### src/rtl/saturn_debug_uart_tx.sv
// saturn_debug_uart_tx: FIFO-buffered 8N1 UART transmitter for the bus controller's debug character stream; optional SATURN_UART_CRLF_EN expands LF to CR LF.
module saturn_debug_uart_tx #(
  parameter int CLKS_PER_BIT = 104,
  parameter int FIFO_AW = 4
) (
  input  logic             i_clk,
  input  logic             i_reset,
  input  logic [7:0]       i_char_to_send,
  input  logic             i_char_valid,
  input  logic             i_char_send,
  output logic             o_serial_busy,
  output logic             o_tx,
  output logic [FIFO_AW:0] o_fifo_level,
  output logic             o_overrun
);
  localparam int DEPTH = 1 << FIFO_AW;
  localparam int BW = $clog2(CLKS_PER_BIT);
  localparam logic [BW-1:0] BAUD_MAX = BW'(CLKS_PER_BIT - 1);
  localparam logic [FIFO_AW:0] FULL = (FIFO_AW + 1)'(DEPTH);
  typedef enum logic [1:0] {IDLE, START, DATA, STOP} state_t;
  state_t state, state_n;
  logic [7:0] mem [DEPTH];
  logic [FIFO_AW-1:0] wptr, rptr;
  logic [BW-1:0] baud;
  logic [2:0] bit_idx;
  logic [7:0] sr, head, load;
  logic push, pop, baud_end, pend;
  assign o_serial_busy = o_fifo_level == FULL;
  assign push = i_char_send && i_char_valid && !o_serial_busy;
  assign baud_end = baud == BAUD_MAX;
  assign head = mem[rptr];
`ifdef SATURN_UART_CRLF_EN
  logic pend_q;
  assign pend = pend_q;
  assign load = head == 8'h0A ? 8'h0D : head;
  // LF waits here while its CR goes out, so it only ever occupies one FIFO slot
  always_ff @(posedge i_clk) begin
    if (i_reset) pend_q <= 1'b0;
    else pend_q <= pop ? head == 8'h0A : (state == STOP && baud_end) ? 1'b0 : pend_q;
  end
`else
  assign pend = 1'b0;
  assign load = head;
`endif
  always_comb begin
    state_n = state;
    pop = 1'b0;
    case (state)
      IDLE: begin
        pop = o_fifo_level != '0;
        state_n = pop ? START : IDLE;
      end
      START: state_n = baud_end ? DATA : START;
      DATA: state_n = (baud_end && bit_idx == 3'd7) ? STOP : DATA;
      STOP: begin
        pop = baud_end && !pend && o_fifo_level != '0;
        state_n = !baud_end ? STOP : (pend || pop) ? START : IDLE;
      end
      default: state_n = IDLE;
    endcase
  end
  always_ff @(posedge i_clk) begin
    if (push && !i_reset) mem[wptr] <= i_char_to_send;
  end
  // o_tx follows the state one cycle late so the line is driven straight from a flop
  always_ff @(posedge i_clk) begin
    if (i_reset) begin
      state <= IDLE;
      wptr <= '0;
      rptr <= '0;
      o_fifo_level <= '0;
      o_overrun <= 1'b0;
      o_tx <= 1'b1;
      baud <= '0;
      bit_idx <= '0;
      sr <= '0;
    end else begin
      state <= state_n;
      wptr <= wptr + FIFO_AW'(push);
      rptr <= rptr + FIFO_AW'(pop);
      o_fifo_level <= o_fifo_level + (FIFO_AW + 1)'(push) - (FIFO_AW + 1)'(pop);
      o_overrun <= o_overrun | (i_char_send && i_char_valid && o_serial_busy);
      o_tx <= state == START ? 1'b0 : state == DATA ? sr[0] : 1'b1;
      baud <= (state == IDLE || baud_end) ? '0 : baud + BW'(1);
      bit_idx <= state != DATA ? 3'd0 : baud_end ? bit_idx + 3'd1 : bit_idx;
      sr <= pop ? load : (pend && state == STOP && baud_end) ? 8'h0A : (state == DATA && baud_end) ? sr >> 1 : sr;
    end
  end
endmodule

### config.mk
export PLATFORM = asap7
export DESIGN_NAME = saturn_debug_uart_tx
export DESIGN_NICKNAME = d
export VERILOG_FILES = /design/src/rtl/saturn_debug_uart_tx.sv
export SDC_FILE = /design/constraint.sdc
export NUM_CORES = 1
export LEC_CHECK = 0
export BUFFER_PORTS_ARGS = -buffer_cell BUFx4_ASAP7_75t_R
export CAP_MARGIN = 15
export CORE_ASPECT_RATIO = 0.5
export CORE_MARGIN = 2
export CORE_UTILIZATION = 55
export CORNER = WC
export DETAILED_ROUTE_END_ITERATION = 8
export PLACE_DENSITY = 0.8
export SLEW_MARGIN = 30
export SYNTH_ARGS = -nofsm -noshare
export SYNTH_HDL_FRONTEND = slang
export SYNTH_SLANG_ARGS = --single-unit
### constraint.sdc
# times in ps, capacitances in fF
create_clock -name i_clk -period 820 [get_ports i_clk]
set_input_delay 164 -clock i_clk [delete_from_list [all_inputs] [get_ports i_clk]]
set_output_delay 164 -clock i_clk [all_outputs]
set_load 3 [all_outputs]
### asap7_excerpts/config.mk
# From asap7/config.mk (excerpt)
# The design's config.mk overrides what is set with ?=.
export DONT_USE_CELLS          = *x1p*_ASAP7* *xp*_ASAP7*
export DONT_USE_CELLS          += SDF* ICG*
export MIN_ROUTING_LAYER       ?= M2
export MIN_CLK_ROUTING_LAYER   ?= M4
export MAX_ROUTING_LAYER       ?= M7
### asap7_excerpts/tech.lef
# From asap7/lef/asap7_tech_1x_201209.lef (excerpt)
LAYER M2
  TYPE ROUTING ;
  DIRECTION HORIZONTAL ;
  WIDTH 0.018 ;
  PITCH 0.045 0.036 ;
END M2
LAYER M3
  TYPE ROUTING ;
  DIRECTION VERTICAL ;
  PITCH 0.036 ;
  WIDTH 0.018 ;
END M3
LAYER M4
  TYPE ROUTING ;
  DIRECTION HORIZONTAL ;
  PITCH 0.048 ;
  WIDTH 0.024 ;
END M4
LAYER M5
  TYPE ROUTING ;
  DIRECTION VERTICAL ;
  PITCH 0.048 ;
  WIDTH 0.024 ;
END M5
LAYER M6
  TYPE ROUTING ;
  DIRECTION HORIZONTAL ;
  PITCH 0.064 ;
  WIDTH 0.032 ;
END M6
LAYER M7
  TYPE ROUTING ;
  DIRECTION VERTICAL ;
  PITCH 0.064 ;
  WIDTH 0.032 ;
  TYPE ROUTING ;
  DIRECTION VERTICAL ;
END M7
# From asap7/lef/asap7sc7p5t_28_R_1x_220121a.lef (excerpt)
SITE asap7sc7p5t
  CLASS CORE ;
  SIZE 0.054 BY 0.270 ;
END asap7sc7p5t
### asap7_excerpts/setRC.tcl
# From asap7/setRC.tcl (excerpt)
# Resistance in kohm and capacitance in fF, per um of wire. Final timing uses extracted values instead.
set_layer_rc -layer M2 -resistance 4.62311E-02 -capacitance 1.84542E-01
set_layer_rc -layer M3 -resistance 3.63251E-02 -capacitance 1.53955E-01
set_layer_rc -layer M4 -resistance 2.03083E-02 -capacitance 1.89434E-01
set_layer_rc -layer M5 -resistance 1.93005E-02 -capacitance 1.71593E-01
set_layer_rc -layer M6 -resistance 1.18619E-02 -capacitance 1.76146E-01
set_layer_rc -layer M7 -resistance 1.25311E-02 -capacitance 1.47030E-01
set_wire_rc -signal -resistance 3.23151E-02 -capacitance 1.73323E-01
set_wire_rc -clock -resistance 5.13971E-02 -capacitance 1.44549E-01
### asap7_excerpts/cells.lib
/* Parts of the Liberty data used for synthesis and timing (excerpt, values as in the source).
   Cells: for some kinds of gate, the type with the most instances after synthesis of the first run.
   Some cells of the worst setup path after layout of the first run are included. Delay tables are
   given for some arcs of that path, cut to the rows and columns near its slews and loads. Of an
   arc's conditions, only those that set its delay on the path are kept. The other tables are
   samples, cut to their first index points. Units and nominal conditions, the same in each file,
   are given once. Everything else is left out. */
/* asap7/lib/NLDM/asap7sc7p5t_AO_RVT_SS_nldm_211120.lib.gz */
library (asap7sc7p5t_AO_RVT_SS_nldm_211120) {
  delay_model : table_lookup;
  capacitive_load_unit (1,ff);
  leakage_power_unit : "1pW";
  time_unit : "1ps";
  voltage_unit : "1V";
  nom_temperature : 100;
  nom_voltage : 0.63;
  operating_conditions (PVT_0P63V_100C) {
    process : 1;
    temperature : 100;
    voltage : 0.63;
  }
  lu_table_template (delay_template_7x7_x1) {
    variable_1 : input_net_transition;
    variable_2 : total_output_net_capacitance;
  }
  cell (AO21x1_ASAP7_75t_R) {
    area : 0.08748;
    pin (Y) {
      direction : output;
      function : "(A1 * A2) + (B)";
      timing () {
        related_pin : "B";
        timing_sense : positive_unate;
        timing_type : combinational;
        when : "(!A1 * A2)";
        cell_rise (delay_template_7x7_x1) {
          index_1 ("80, 160");
          index_2 ("1.44, 2.88, 5.76");
          values ( \
            "43.681, 53.1996, 71.8767", \
            "54.7643, 64.3441, 82.9674" \
          );
        }
      }
    }
    pin (A1) {
      direction : input;
      capacitance : 0.514506;
    }
    pin (A2) {
      direction : input;
      capacitance : 0.528252;
    }
    pin (B) {
      direction : input;
      capacitance : 0.529141;
    }
  }
}
/* asap7/lib/NLDM/asap7sc7p5t_INVBUF_RVT_SS_nldm_220122.lib.gz */
library (asap7sc7p5t_INVBUF_RVT_SS_nldm_211120) {
  cell (BUFx2_ASAP7_75t_R) {
    area : 0.0729;
    leakage_power () {
      value : 1885.9;
    }
    pin (Y) {
      direction : output;
      function : "A";
    }
    pin (A) {
      direction : input;
      capacitance : 0.5065;
    }
  }
  cell (INVx1_ASAP7_75t_R) {
    area : 0.04374;
    leakage_power () {
      value : 707.158;
    }
    pin (Y) {
      direction : output;
      function : "!A";
    }
    pin (A) {
      direction : input;
      capacitance : 0.578766;
    }
  }
}
/* asap7/lib/NLDM/asap7sc7p5t_OA_RVT_SS_nldm_211120.lib.gz */
library (asap7sc7p5t_OA_RVT_SS_nldm_211120) {
  cell (OA21x2_ASAP7_75t_R) {
    area : 0.10206;
    leakage_power () {
      value : 2495.68;
    }
    pin (Y) {
      direction : output;
      function : "(A1 * B) + (A2 * B)";
    }
    pin (A1) {
      direction : input;
      capacitance : 0.513005;
    }
    pin (A2) {
      direction : input;
      capacitance : 0.542924;
    }
    pin (B) {
      direction : input;
      capacitance : 0.531608;
    }
  }
}
/* asap7/lib/NLDM/asap7sc7p5t_SEQ_RVT_SS_nldm_220123.lib */
library (asap7sc7p5t_SEQ_RVT_SS_nldm_220123) {
  lu_table_template (delay_template_7x7) {
    variable_1 : input_net_transition;
    variable_2 : total_output_net_capacitance;
  }
  power_lut_template (passive_power_template_7x1) {
    variable_1 : input_transition_time;
  }
  cell (DFFHQNx1_ASAP7_75t_R) {
    area : 0.2916;
    leakage_power () {
      value : 3148.24;
    }
    pin (QN) {
      direction : output;
      function : "IQN";
      timing () {
        related_pin : "CLK";
        timing_sense : non_unate;
        timing_type : rising_edge;
        cell_rise (delay_template_7x7) {
          index_1 ("20, 40, 80");
          index_2 ("2.88, 5.76, 11.52");
          values ( \
            "94.5251, 115.641, 153.635", \
            "101.323, 122.435, 160.434", \
            "111.686, 132.8, 170.79" \
          );
        }
      }
    }
    pin (CLK) {
      direction : input;
      capacitance : 0.446638;
      internal_power () {
        when : "(!D * !QN)";
        fall_power (passive_power_template_7x1) {
          index_1 ("5, 10, 20");
          values ( \
            "0.451302, 0.449199, 0.445102" \
          );
        }
      }
    }
    pin (D) {
      direction : input;
      capacitance : 0.524726;
    }
    ff (IQN,IQNN) {
      clocked_on : "CLK";
      next_state : "!D";
    }
  }
}
/* asap7/lib/NLDM/asap7sc7p5t_SIMPLE_RVT_SS_nldm_211120.lib.gz */
library (asap7sc7p5t_SIMPLE_RVT_SS_nldm_211120) {
  lu_table_template (delay_template_7x7_x1) {
    variable_1 : input_net_transition;
    variable_2 : total_output_net_capacitance;
  }
  power_lut_template (power_template_7x7_x1) {
    variable_1 : input_transition_time;
    variable_2 : total_output_net_capacitance;
  }
  cell (AND4x2_ASAP7_75t_R) {
    area : 0.11664;
    pin (Y) {
      direction : output;
      function : "(A * B * C * D)";
      timing () {
        related_pin : "B";
        timing_sense : positive_unate;
        timing_type : combinational;
        cell_rise (delay_template_7x7_x1) {
          index_1 ("40, 80, 160");
          index_2 ("2.88, 5.76");
          values ( \
            "65.751, 77.7386", \
            "75.0341, 87.1622", \
            "90.0085, 102.393" \
          );
        }
      }
    }
    pin (A) {
      direction : input;
      capacitance : 0.551918;
    }
    pin (B) {
      direction : input;
      capacitance : 0.510145;
    }
    pin (C) {
      direction : input;
      capacitance : 0.506516;
    }
    pin (D) {
      direction : input;
      capacitance : 0.524189;
    }
  }
  cell (NAND2x1_ASAP7_75t_R) {
    area : 0.08748;
    leakage_power () {
      value : 1019.9;
    }
    pin (Y) {
      direction : output;
      function : "(!A) + (!B)";
      internal_power () {
        related_pin : "B";
        rise_power (power_template_7x7_x1) {
          index_1 ("5, 10, 20");
          index_2 ("0.72, 1.44, 2.88");
          values ( \
            "0.154834, 0.159677, 0.1632", \
            "0.148475, 0.154539, 0.158739", \
            "0.143537, 0.146808, 0.152931" \
          );
        }
      }
    }
    pin (A) {
      direction : input;
      capacitance : 0.924899;
    }
    pin (B) {
      direction : input;
      capacitance : 0.924444;
    }
  }
  cell (NOR2x1_ASAP7_75t_R) {
    area : 0.08748;
    pin (Y) {
      direction : output;
      function : "(!A * !B)";
      timing () {
        related_pin : "B";
        timing_sense : negative_unate;
        timing_type : combinational;
        cell_fall (delay_template_7x7_x1) {
          index_1 ("80, 160");
          index_2 ("0.72, 1.44");
          values ( \
            "27.8939, 35.2207", \
            "38.4387, 48.4326" \
          );
        }
      }
    }
    pin (A) {
      direction : input;
      capacitance : 0.940205;
    }
    pin (B) {
      direction : input;
      capacitance : 0.955654;
    }
  }
  cell (XNOR2x2_ASAP7_75t_R) {
    area : 0.16038;
    pin (Y) {
      direction : output;
      function : "(A * B) + (!A * !B)";
      timing () {
        related_pin : "B";
        timing_sense : positive_unate;
        timing_type : combinational;
        when : "A";
        cell_fall (delay_template_7x7_x1) {
          index_1 ("10, 20, 40");
          index_2 ("1.44, 2.88");
          values ( \
            "41.0996, 46.6549", \
            "43.4133, 48.9818", \
            "48.033, 53.5825" \
          );
        }
      }
    }
    pin (A) {
      direction : input;
      capacitance : 0.902191;
    }
    pin (B) {
      direction : input;
      capacitance : 0.858791;
    }
  }
}
=== Word-level counts from Yosys, hierarchy flattened ===
Memories as Yosys holds them, arrays and structs flattened. A register that Yosys moved wholly into a read port is not among the register bits.
Cells that the tools add are included.

* Register bits: 35
* Memory bits (writable): 128
* Input bits: 12
* Memories: 1

{| class="wikitable"
|+ Memory list
! name !! words !! width !! read ports !! clocked after memory_dff !! wr ports !! RTL line !! RTL
|-
| mem || 16 || 8 || 1 || 1 || 1 || 22 || <nowiki>logic [7:0] mem [DEPTH];</nowiki>
|}

* Add/subtract/negate cells: 6
* Equal/unequal tests: 7
* Mux-type cells: 14
* Bitwise logic cells: 1
* Reduce and logical (&&, ||, !) cells: 15

{| class="wikitable"
|+ Operator list
! kind !! count
|-
| $mux 8 || 2
|-
| $add 4x1->4 || 2
|-
| $pmux 2 s4 || 1
|-
| $add 7x1->7 const B || 1
|-
| $eq 7x7->1 const B || 1
|-
| $logic_and 1x1->1 || 7
|-
| $mux 1 || 7
|-
| $add 5x1->5 || 1
|-
| $eq 5x5->1 const B || 1
|-
| $reduce_bool 5->1 || 1
|-
| $sub 5x1->5 || 1
|-
| $eq 2x2->1 const B || 2
|-
| $mux 2 || 2
|-
| $mux 4 || 1
|-
| $reduce_or 2->1 || 2
|-
| $add 3x1->3 const B || 1
|-
| $eq 3x3->1 const B || 1
|-
| $eq 2x1->1 const B || 1
|-
| $logic_not 1->1 || 2
|-
| $logic_not 2->1 || 1
|-
| $ne 2x2->1 const B || 1
|-
| $pmux 1 s2 || 1
|-
| $reduce_bool 2->1 || 1
|-
| $logic_or 1x1->1 || 1
|-
| $or 1x1->1 || 1
|}

=== Longest topological paths before layout ===
Gate-level depths: netlist of the first run.

* Depth in word-level cells: 6
* Gate-level depth with buffers: 11
* Mapped depth without buffers: 9

=== Worst setup path after synthesis of the first run ===
No wires, ideal clock.

* Kind: in2reg
* Start point: input port i_char_send
* End point: register o_fifo_level[2]
* Setup time: 28.2 ps
* Arrival time: 520.6 ps
* Data required time: 791.8 ps
* Slack: 271.3 ps
* Stages: 9
* Path through: NAND2x1 -> AO21x2 -> BUFx6f -> AO21x1 -> AOI21x1 -> FAx1 -> XNOR2x2 -> XNOR2x2 -> AND2x2

* Word-level cells in the longest chain between the ends: 4

{| class="wikitable"
|+ RTL lines
! what !! RTL line !! RTL
|-
| start, declared || 10 || <nowiki>input logic i_char_send,</nowiki>
|-
| $logic_and 1x1->1 (2 in a row) || 29 || <nowiki>assign push = i_char_send && i_char_valid && !o_serial_busy;</nowiki>
|-
| $add 5x1->5 || 81 || <nowiki>o_fifo_level <= o_fifo_level + (FIFO_AW + 1)'(push) - (FIFO_AW + 1)'(pop);</nowiki>
|-
| $sub 5x1->5 || 81 ||
|-
| end signal, assigned || 81 ||
|-
| end, declared || 13 || <nowiki>output logic [FIFO_AW:0] o_fifo_level,</nowiki>
|}

No other way between the ends.
A chain may end at the register's enable or synchronous reset.

=== Worst setup path after layout of the first run ===
* Start point: register o_fifo_level[1]
* End point: register o_fifo_level[4]

* Word-level cells in the longest chain between the ends: 5
* Elaborated cells between the ends (all ways): 8
* Those cells by class: 2 x add/sub; 1 x eq/ne; 1 x mux; 4 x reduce/logical

{| class="wikitable"
|+ RTL lines
! what !! RTL line !! RTL
|-
| $eq 5x5->1 || 28 || <nowiki>assign o_serial_busy = o_fifo_level == FULL;</nowiki>
|-
| $logic_not 1->1 || 29 ||
|-
| $logic_and 1x1->1 || 29 ||
|-
| $add 5x1->5 || 81 ||
|-
| $sub 5x1->5 * || 81 ||
|}

Every way passes the cells marked *; elsewhere a longest branch is shown, timed or not.

=== Use of the excerpt's cells after synthesis of the first run ===
{| class="wikitable"
|+ Instances and area
! library cell !! count !! area of all instances (sq um)
|-
| NAND2x1 || 185 || 16.184
|-
| DFFHQNx1 || 163 || 47.531
|-
| OA21x2 || 118 || 12.043
|-
| INVx1 || 82 || 3.587
|-
| BUFx2 || 42 || 3.062
|-
| NOR2x1 || 27 || 2.362
|-
| AO21x1 || 21 || 1.837
|-
| XNOR2x2 || 8 || 1.283
|-
| AND4x2 || 1 || 0.117
|-
| other types (25) || 259 || 29.335
|-
| all cells || 906 || 117.340
|}

=== Worst setup path after layout of the first run, arc by arc ===
With extracted wires. A load is pins plus wire; the timer also models wire resistance, so a delay can differ from the table's value at that load.

* Kind: reg2reg
* Clock arrival at the launching flip-flop: 123.7 ps

{| class="wikitable"
|+ Arcs
! library cell !! pins !! transitions !! input wire delay (ps) !! input slew (ps) !! fanout !! load capacitance (fF) !! cell delay (ps)
|-
| DFFHQNx1 || CLK to QN || rise to rise || 0.0 || 23.2 || 6 || 5.61 || 115.4
|-
| AND4x2 || B to Y || rise to rise || 0.4 || 97.6 || 5 || 4.26 || 84.0
|-
| AO21x2 || A2 to Y || rise to rise || 0.4 || 48.6 || 19 || 11.68 || 76.1
|-
| AO21x1 || B to Y || rise to rise || 0.5 || 94.9 || 3 || 2.46 || 52.4
|-
| AOI21x1 || A2 to Y || rise to fall || 0.2 || 43.6 || 1 || 1.46 || 23.2
|-
| FAx1 || CI to CON || fall to rise || 0.1 || 35.8 || 3 || 2.51 || 60.2
|-
| NOR2x1 || B to Y || rise to fall || 0.2 || 107.2 || 1 || 0.60 || 30.1
|-
| AO32x1 || A3 to Y || fall to fall || 0.0 || 29.5 || 1 || 0.86 || 51.9
|-
| XNOR2x2 || B to Y || fall to fall || 0.1 || 20.7 || 1 || 1.03 || 42.0
|-
| NOR2x1 || B to Y || fall to rise || 0.1 || 16.6 || 1 || 0.56 || 14.4
|}

* Arrival time: 675.3 ps
* Data required time: 920.1 ps
* Slack: 244.8 ps

==> reports/metrics.yaml, run 1 <==
clock_tree:
  clk_latency_ps: 126
  cts_hold_buf: 0
  cts_resized: 0
  clockRootBuffer: "BUFx4"
  clk_pin_slew_ps: 23
  cts_buffers: 17
  cts_tree: "built"
  htree_levels: 4
  clockBufferDepth: 2
  clkSinkCount: 163
  cts_setup_buffers: 0
timing:
  max_freq_mhz: 1740
  fin_skew_ps: 8.37
  tns_ps: 0
  finalHoldViolCount: 0
  setup_viol: 0
  fin_crit_sh_pct: 70.1
  whs_ps: 88.6
  slew_headroom_pct: 45.7
  rsz0062_at_grt: "no"
  period_needed_ps: 575
  final_max_slew_viol_count: 0
  worst_slack_ps: 245
  max_slew.worst_pin.slew_ps: 174
layout:
  diodes: 0
  fin_util_pct: 60.7
  area_delta_synth_final_pct: 6.35
  final_area_um2: 125
  n_fill_cell: 951
  stdcell_count: 1002
  layout-drive-gt1-share_pct: 37.1
  nets: 928
setup_path:
  required_ps: 920
  cpMaxStageDelayCell: "DFFHQNx1"
  criticalPathCategory: "reg -> reg"
  max_stage_delay_ps: 115
  critPathLaunchType: "flop"
  endpoint_kind: "flop"
  path_cells: "AND4x2 > AO21x2 > AO21x1 > AOI21x1 > FAx1 > NOR2x1 > AO32x1 > XNOR2x2 > NOR2x1"
  crit_fanout: 19
  cpMostUsedCell: "NOR2x1"
  cp.arrival_ps: 675
logic_synthesis:
  syn-num-nets: 919
  syn_area_um2: 117
  ys_async_sr_fraction_pct: 0
  ys_seq_area_share_pct: 40.5
  synthTopCellsByArea: "DFFHQNx1 41%, NAND2x1 14%, OA21x2 10%, OA211x2 6.6%, OA31x2 3.2%"
  synth_seq_cells: 163
  syn_inst: 906
  synth_cell_types: 34
  ys.flop_type: "DFFHQNx1"
  ys_warn_count: 1
  yosys.area.top_type: "DFFHQNx1"
  avgSynthCellArea_um2: 0.130
  synth_top_area_share_pct: 40.5
place:
  place_hpwl_um: 1420
  dpl_cell_area_um2: 119
  post-place-cells: 964
  numPortBuffers: 19
  routabilityCongestion: 0.567
  pre_cts_ws_ps: 213
grt:
  grt_pass1_wl_um: 3410
  grt_pass1_vias: 6922
  grt_use_total_pct: 7.24
  grt_overflow: 0
  grt_max_degree: 32
routing:
  vias_per_cell: 7.79
  remaining_drc_errors: 0
  drtAntennaViolNets: 0
  drt_iter0_markers: 137
  drt_pre_antenna_iters: 4
  vias: 7801
  wirelength_um: 2140
  wl_per_cell_um: 2.13
die:
  chipWidth_um: 24.7
  row_count: 37
  dieHeight_um: 14.3
  start_util_pct: 57.1
  num_io_pins: 20
  fp.coreArea_um2: 206
  die-area_um2: 353
power:
  total_power_uw: 602
  ir_worst_vdd_mv: 2.76
  p_per_area_nw_per_um2: 4820
  p_leak_nw: 1630
run:
  max-cap-violations: 0
worst_hold_path:
  holdCritPathClass: "in -> reg"
status:
  status: "completed"
final timing paths:
| check | start | endpoint | slack, ps | depth (start not counted) |
|---|---|---|---|---|
| max | o_fifo_level[1] | o_fifo_level[4] | 245 | 9 |
| min | i_reset | o_fifo_level[1] | 89 | 2 |
| max reg2reg | o_fifo_level[1] | o_fifo_level[4] | 245 | 9 |
| min reg2reg | mem[11][1] | mem[11][1] | 98 | 2 |
placed cells by master, fill, tap and decap left out, types with 6 or more instances in the layout:
cell type	count
NOR2x1	27
BUFx2	9
AO21x1	21
AND3x1	32
BUFx4	20
DFFHQNx1	162
OR3x1	40
BUFx3	24
AND2x2	20
BUFx4f	11
OR5x1	11
BUFx10	19
XOR2x2	6
XNOR2x2	8
NAND2x1	185
OA31x2	17
OA211x2	66
OA21x2	118
INVx1	82
OR4x1	6
Yosys cell counts (all sizes together), types with 11 or more instances:
library cell	n
AND2	20
AND3	32
AO21	22
BUF	72
DFFHQN	163
INV	84
NAND2	185
NOR2	28
OA21	118
OA211	66
OA31	17
OR3	41
OR5	11
state kept, by name (all words and copies together) (netlist names):
name,flops
baud,7
bit_idx,3
mem,128
o_fifo_level,5
o_overrun,1
o_tx,1
rptr,4
sr,8
state,2
wptr,4
critical path: cells and delay by family (launching register included):
family	cells	cell delay (ps)
DFF	1	115
and+or+nand+nor	3	128
AOI/OAI and AO/OA	4	204
adders and majority gates	1	60
xor gates and xnor gates	1	42
where the power goes:
group          switching (mW)  internal, mW  total, mW
Clock                  0.0689        0.0952      0.164
Sequential             0.0212         0.224      0.246
Combinational          0.0877         0.104      0.192
Total                   0.178         0.423      0.602
layout make-up:
type,instances,area [um2],area share [%]
sequential,163,47.6,38.1
clock inverter,5,0.437,0.351
clock buffer,27,4.81,3.86
multi-input combinational,587,59.7,47.9
timing repair buffer,62,6.40,5.13
inverter,84,3.70,2.97
tap,74,2.16,1.73
per-layer routing:
layer	global-route usage (%)	wire (um)
M6	0	0
M4	2.12	237
M5	1.87	49
M3	13.9	1020
M7	0	0
M2	17.3	829
kinds of logic after synthesis:
kind of cell	count (synthesis)	synth area share, %
adder cells (fa/ha/maj)	1	0.174
flip-flops	163	40.5
buffers and inverters	156	8.60
AND/OR/NAND/NOR	337	26.0
AO/OA/AOI/OAI	235	22.8
XOR/XNOR	14	1.91
Note: power is estimated with default switching activity, not from simulation.
==> run 2, diff against run 1 <==
Settings changed: PLACE_DENSITY 0.8 to 0.82.
Clock period 820 ps to 515 ps, I/O delays scaled along.
==> reports/metrics.yaml, run 2 (synthesis results as in run 1) <==
status:
  status: "completed"
setup_path:
  reg2reg_slack_ps: 20
  criticalPathCategory: "reg -> reg"
  cpMaxStageDelayCell: "DFFHQNx1"
  path_cells: "BUFx2 > NOR3x1 > AO32x1 > AO21x1 > AOI21x1 > FAx1 > XNOR2x2 > XNOR2x2 > AND2x2"
  ff2ff_path_depth: 9
  regToRegEndpoint: "o_fifo_level[2]"
  critPathLaunchType: "flop"
  cp.arrival_ps: 599
  max_stage_delay_ps: 92
  cp_top_family: "XOR/XNOR gates"
  reg2reg_from: "baud[2]"
  required_ps: 619
  critPathBufInv: 1
  cpMostUsedCell: "XNOR2x2"
  crit_fanout: 3
  endpoint_kind: "flop"
layout:
  nets: 934
  final_cell_mix: "185 x NAND2x1, 162 x DFFHQNx1, 118 x OA21x2"
  multi_input_area_um2: 59.7
  layout-drive-gt1-share_pct: 37.5
  top_register: "mem"
  diodes: 0
  n_fill_cell: 948
  final_common_cell: "NAND2x1"
  fin_util_pct: 60.9
  area_delta_synth_final_pct: 6.75
  largest_reg_flops: 128
  reg_top3: "mem: 128 flops, sr: 8 flops, baud: 7 flops"
  regArea_um2: 47.6
routing:
  vias_per_cell: 7.64
  vias: 7704
  drtAntennaViolNets: 0
  remaining_drc_errors: 0
  wl_per_cell_um: 2.09
  wirelength_um: 2100
  drt_iter0_markers: 196
  drt_pre_antenna_iters: 4
clock_tree:
  htree_levels: 4
  cts_tree: "built"
  cts_resized: 0
  clk_latency_ps: 129
  clockRootBuffer: "BUFx4"
  clkSinkCount: 163
  cts_buffers: 17
  clockBufferDepth: 2
  clk_pin_slew_ps: 25
power:
  p_per_area_nw_per_um2: 7870
  ir_worst_vdd_mv: 4.93
  p_leak_nw: 1620
timing:
  tns_ps: 0
  finalHoldViolCount: 0
  slew_headroom_pct: 45.6
  worst_slack_ps: 20.1
  setup_viol: 0
  max_freq_mhz: 2020
  whs_ps: 28.8
  fin_crit_sh_pct: 96.1
  max_slew.worst_pin.slew_ps: 174
  rsz0062_at_grt: "no"
  fin_skew_ps: 12.4
  period_needed_ps: 495
  final_max_slew_viol_count: 0
worst_hold_path:
  hold_path_startpoint: "i_reset"
  holdCritPathClass: "in -> reg"
  hold_end: "o_fifo_level[1]"
  whs_path_depth: 2
place:
  pre_cts_ws_ps: 18.3
  place_hpwl_um: 1390
  routabilityCongestion: 0.556
  numPortBuffers: 19
die:
  num_io_pins: 20
  start_util_pct: 57.1
  die-area_um2: 353
  fp.coreArea_um2: 206
  dieHeight_um: 14.3
  row_count: 37
  chipWidth_um: 24.7
grt:
  grt_pass1_wl_um: 3410
  grt_overflow: 0
  grt_max_degree: 31
  grt_pass1_vias: 7043
  grt_use_total_pct: 7.20
run:
  max-cap-violations: 0
==> run 2: how the worst max path moves through the flow <==
stage,start,to,cells past startpoint
after global routing,baud[2],o_fifo_level[4],10
after CTS,baud[0],o_fifo_level[4],10
after detailed placement,i_char_send,o_fifo_level[4],10
after global placement,i_char_send,o_fifo_level[4],10
after floorplan,o_fifo_level[1],o_fifo_level[2],9
final,baud[2],o_fifo_level[2],9
==> run 2: area by class of cell <==
| cell class | instances | area share [%] |
|---|---|---|
| Multi-Input combinational cell | 587 | 47.7 |
| Sequential cell | 163 | 38.0 |
| Timing Repair Buffer | 68 | 5.12 |
| Clock buffer | 25 | 4.02 |
| Inverter | 84 | 2.96 |
| Tap cell | 74 | 1.72 |
| Clock inverter | 7 | 0.535 |
==> run 2: report_power, final <==
| part | leakage (nW) | switching (mW) | internal, mW |
|---|---|---|---|
| registers | 515 | 0.0296 | 0.356 |
| logic | 993 | 0.146 | 0.172 |
| clock network | 115 | 0.115 | 0.165 |
==> run 2: per-stage QoR <==
step           area (um2)  std cells  power, mW
6_report              125       1008      0.985
5_1_grt               125       1008       1.01
4_1_cts               125       1006      0.986
3_5_place_dp          119        974      0.713
3_3_place_gp          119        974      0.709
2_1_floorplan         117        906      0.667
==> run 2: timing repair <==
item,in CTS,in global routing
hold buffers,0,0
endpoints found under the setup margin,0,1
setup buffers,0,2
==> run 2: routing by layer <==
layer  vias to the layer above  global-route usage [%]  wire length, um
M1                        3058                       -                -
M2                        4217                    16.8              789
M3                         393                    14.5             1050
M4                          36                    2.05              232
M5                           0                    1.58               36
M6                           0                       0                0
M7                           -                       0                0
==> run 3, diff against run 2 <==
Settings changed: CORE_UTILIZATION 55 to 56, PLACE_DENSITY 0.82 to 0.84, REMOVE_ABC_BUFFERS set to 1.
==> reports/metrics.yaml, run 3 (synthesis results as in run 1) <==
status:
  status: "completed"
power:
  p_per_area_nw_per_um2: 7920
  switchingPower_uw: 290
  seqPwrFrac_pct: 38.6
  ir_worst_vdd_mv: 3.98
  netSwitchingFraction_pct: 29.2
  intPower_uw: 701
  p_leak_nw: 1630
  p_comb_share_pct: 32.2
  power_frac_clock_pct: 29.2
die:
  row_count: 37
  fp.coreArea_um2: 204
  start_util_pct: 57.5
  die-area_um2: 348
  dieHeight_um: 14.2
  num_io_pins: 20
  chipWidth_um: 24.5
layout:
  nets: 930
  reg_top3: "mem: 128 flops, sr: 8 flops, baud: 7 flops"
  final_cell_mix: "185 x NAND2x1, 162 x DFFHQNx1, 118 x OA21x2"
  layout-drive-gt1-share_pct: 37.3
  area_delta_synth_final_pct: 6.77
  largest_reg_flops: 128
  final_common_cell: "NAND2x1"
  top_register: "mem"
  n_fill_cell: 931
  fin_util_pct: 61.4
  stdcell_count: 1004
  diodes: 0
  final_area_um2: 125
setup_path:
  criticalPathCategory: "reg -> reg"
  startpoint: "baud[1]"
  cp.arrival_ps: 597
  ff2ff_path_depth: 9
  required_ps: 617
  endpoint_kind: "flop"
  critPathLaunchType: "flop"
  worstSetupEndpoint: "o_fifo_level[4]"
  crit_fanout: 4
  reg2reg_slack_ps: 20
  reg2reg_from: "baud[1]"
  regToRegEndpoint: "o_fifo_level[4]"
grt:
  grt_overflow: 0
  grt_max_degree: 52
  grt_pass1_vias: 6914
  grt_use_total_pct: 7.39
  grt_pass1_wl_um: 3350
place:
  numPortBuffers: 19
  routabilityCongestion: 0.558
  post-place-cells: 970
  dpl_cell_area_um2: 119
  place_hpwl_um: 1350
timing:
  fin_skew_ps: 11.6
  finalHoldViolCount: 0
  fin_crit_sh_pct: 96.1
  max_slew.worst_pin.slew_ps: 162
  max_freq_mhz: 2020
  setup_viol: 0
  period_needed_ps: 495
  final_max_slew_viol_count: 0
  slew_headroom_pct: 49.5
  whs_ps: 25.5
  tns_ps: 0
  rsz0062_at_grt: "no"
clock_tree:
  clk_pin_slew_ps: 26
  clkSinkCount: 163
  clockRootBuffer: "BUFx4"
  cts_hold_buf: 0
  cts_buffers: 17
  clk_latency_ps: 130
  htree_levels: 4
  cts_tree: "built"
  clockBufferDepth: 2
routing:
  dr_wl_m3_um: 979
  route.layer.m2.wl_um: 845
  wl_per_cell_um: 2.07
  m4_length_um: 203
  drt_pre_antenna_iters: 4
  drtAntennaViolNets: 0
  remaining_drc_errors: 0
  vias: 7619
  wirelength_um: 2080
  vias_per_cell: 7.59
  drt_iter0_markers: 290
worst_hold_path:
  holdCritPathClass: "in -> reg"
run:
  max-cap-violations: 0
run 3: worst min-delay path by stage:
stage	start	to	slack, ps	depth (start not counted)
2_1_floorplan	mem[11][0]	mem[11][0]	95	2
3_3_place_gp	mem[9][0]	mem[9][0]	97	2
3_5_place_dp	mem[11][3]	mem[11][3]	97	2
4_1_cts	i_reset	o_fifo_level[1]	24	2
5_1_grt	i_reset	o_fifo_level[1]	20	2
6_report	i_reset	o_fifo_level[1]	25	2
run 3: area by class of cell:
type                            count  area, um2  area share [%]
Multi-Input combinational cell    587       59.7            47.7
Sequential cell                   163       47.6            38.0
Clock buffer                       26       5.37            4.28
Clock inverter                      6      0.583           0.465
Tap cell                           74       2.16            1.72
Timing Repair Buffer               64       6.18            4.93
Inverter                           84       3.70            2.96
run 3: power groups by stage:
| stage | registers (mW) | logic, mW | clock network, mW |
|---|---|---|---|
| finish | 0.383 | 0.319 | 0.290 |
| floorplan | 0.423 | 0.236 | 0 |
| global placement | 0.392 | 0.312 | 0 |
| CTS | 0.383 | 0.317 | 0.292 |
| global route | 0.385 | 0.333 | 0.302 |
| detailed placement | 0.393 | 0.316 | 0 |
run 3: layer usage:
| layer | part of all wire (%) | global-route usage (%) | vias up |
|---|---|---|---|
| M7 | 0 | 0 | - |
| M6 | 0 | 0 | 0 |
| M5 | 2.4 | 1.96 | 0 |
| M4 | 9.8 | 1.78 | 38 |
| M3 | 47 | 14.1 | 395 |
| M2 | 41 | 18.2 | 4136 |
| M1 | - | - | 3050 |
run 3: critical path: stages (launching register included):
cell and delay [ps]:
DFFHQNx1 89, OR3x2 63, OA31x2 41, OR3x2 67, AOI21x1 30, FAx1 46
NOR2x1 21, AO32x1 41, XNOR2x2 56, NOR2x1 16
run 3: metrics by stage:
step                      worst slack (ps)  total power [mW]
after floorplan                       -482             0.659
after global placement                15.8             0.704
after detailed placement              9.64             0.709
after CTS                             11.3             0.992
after global routing                  4.66              1.02
final                                 20.0             0.992
run 3: timing repair:
item                       in CTS  in global routing
resized for setup               0                  1
setup buffers                   0                  2
setup endpoints to repair       0                  2
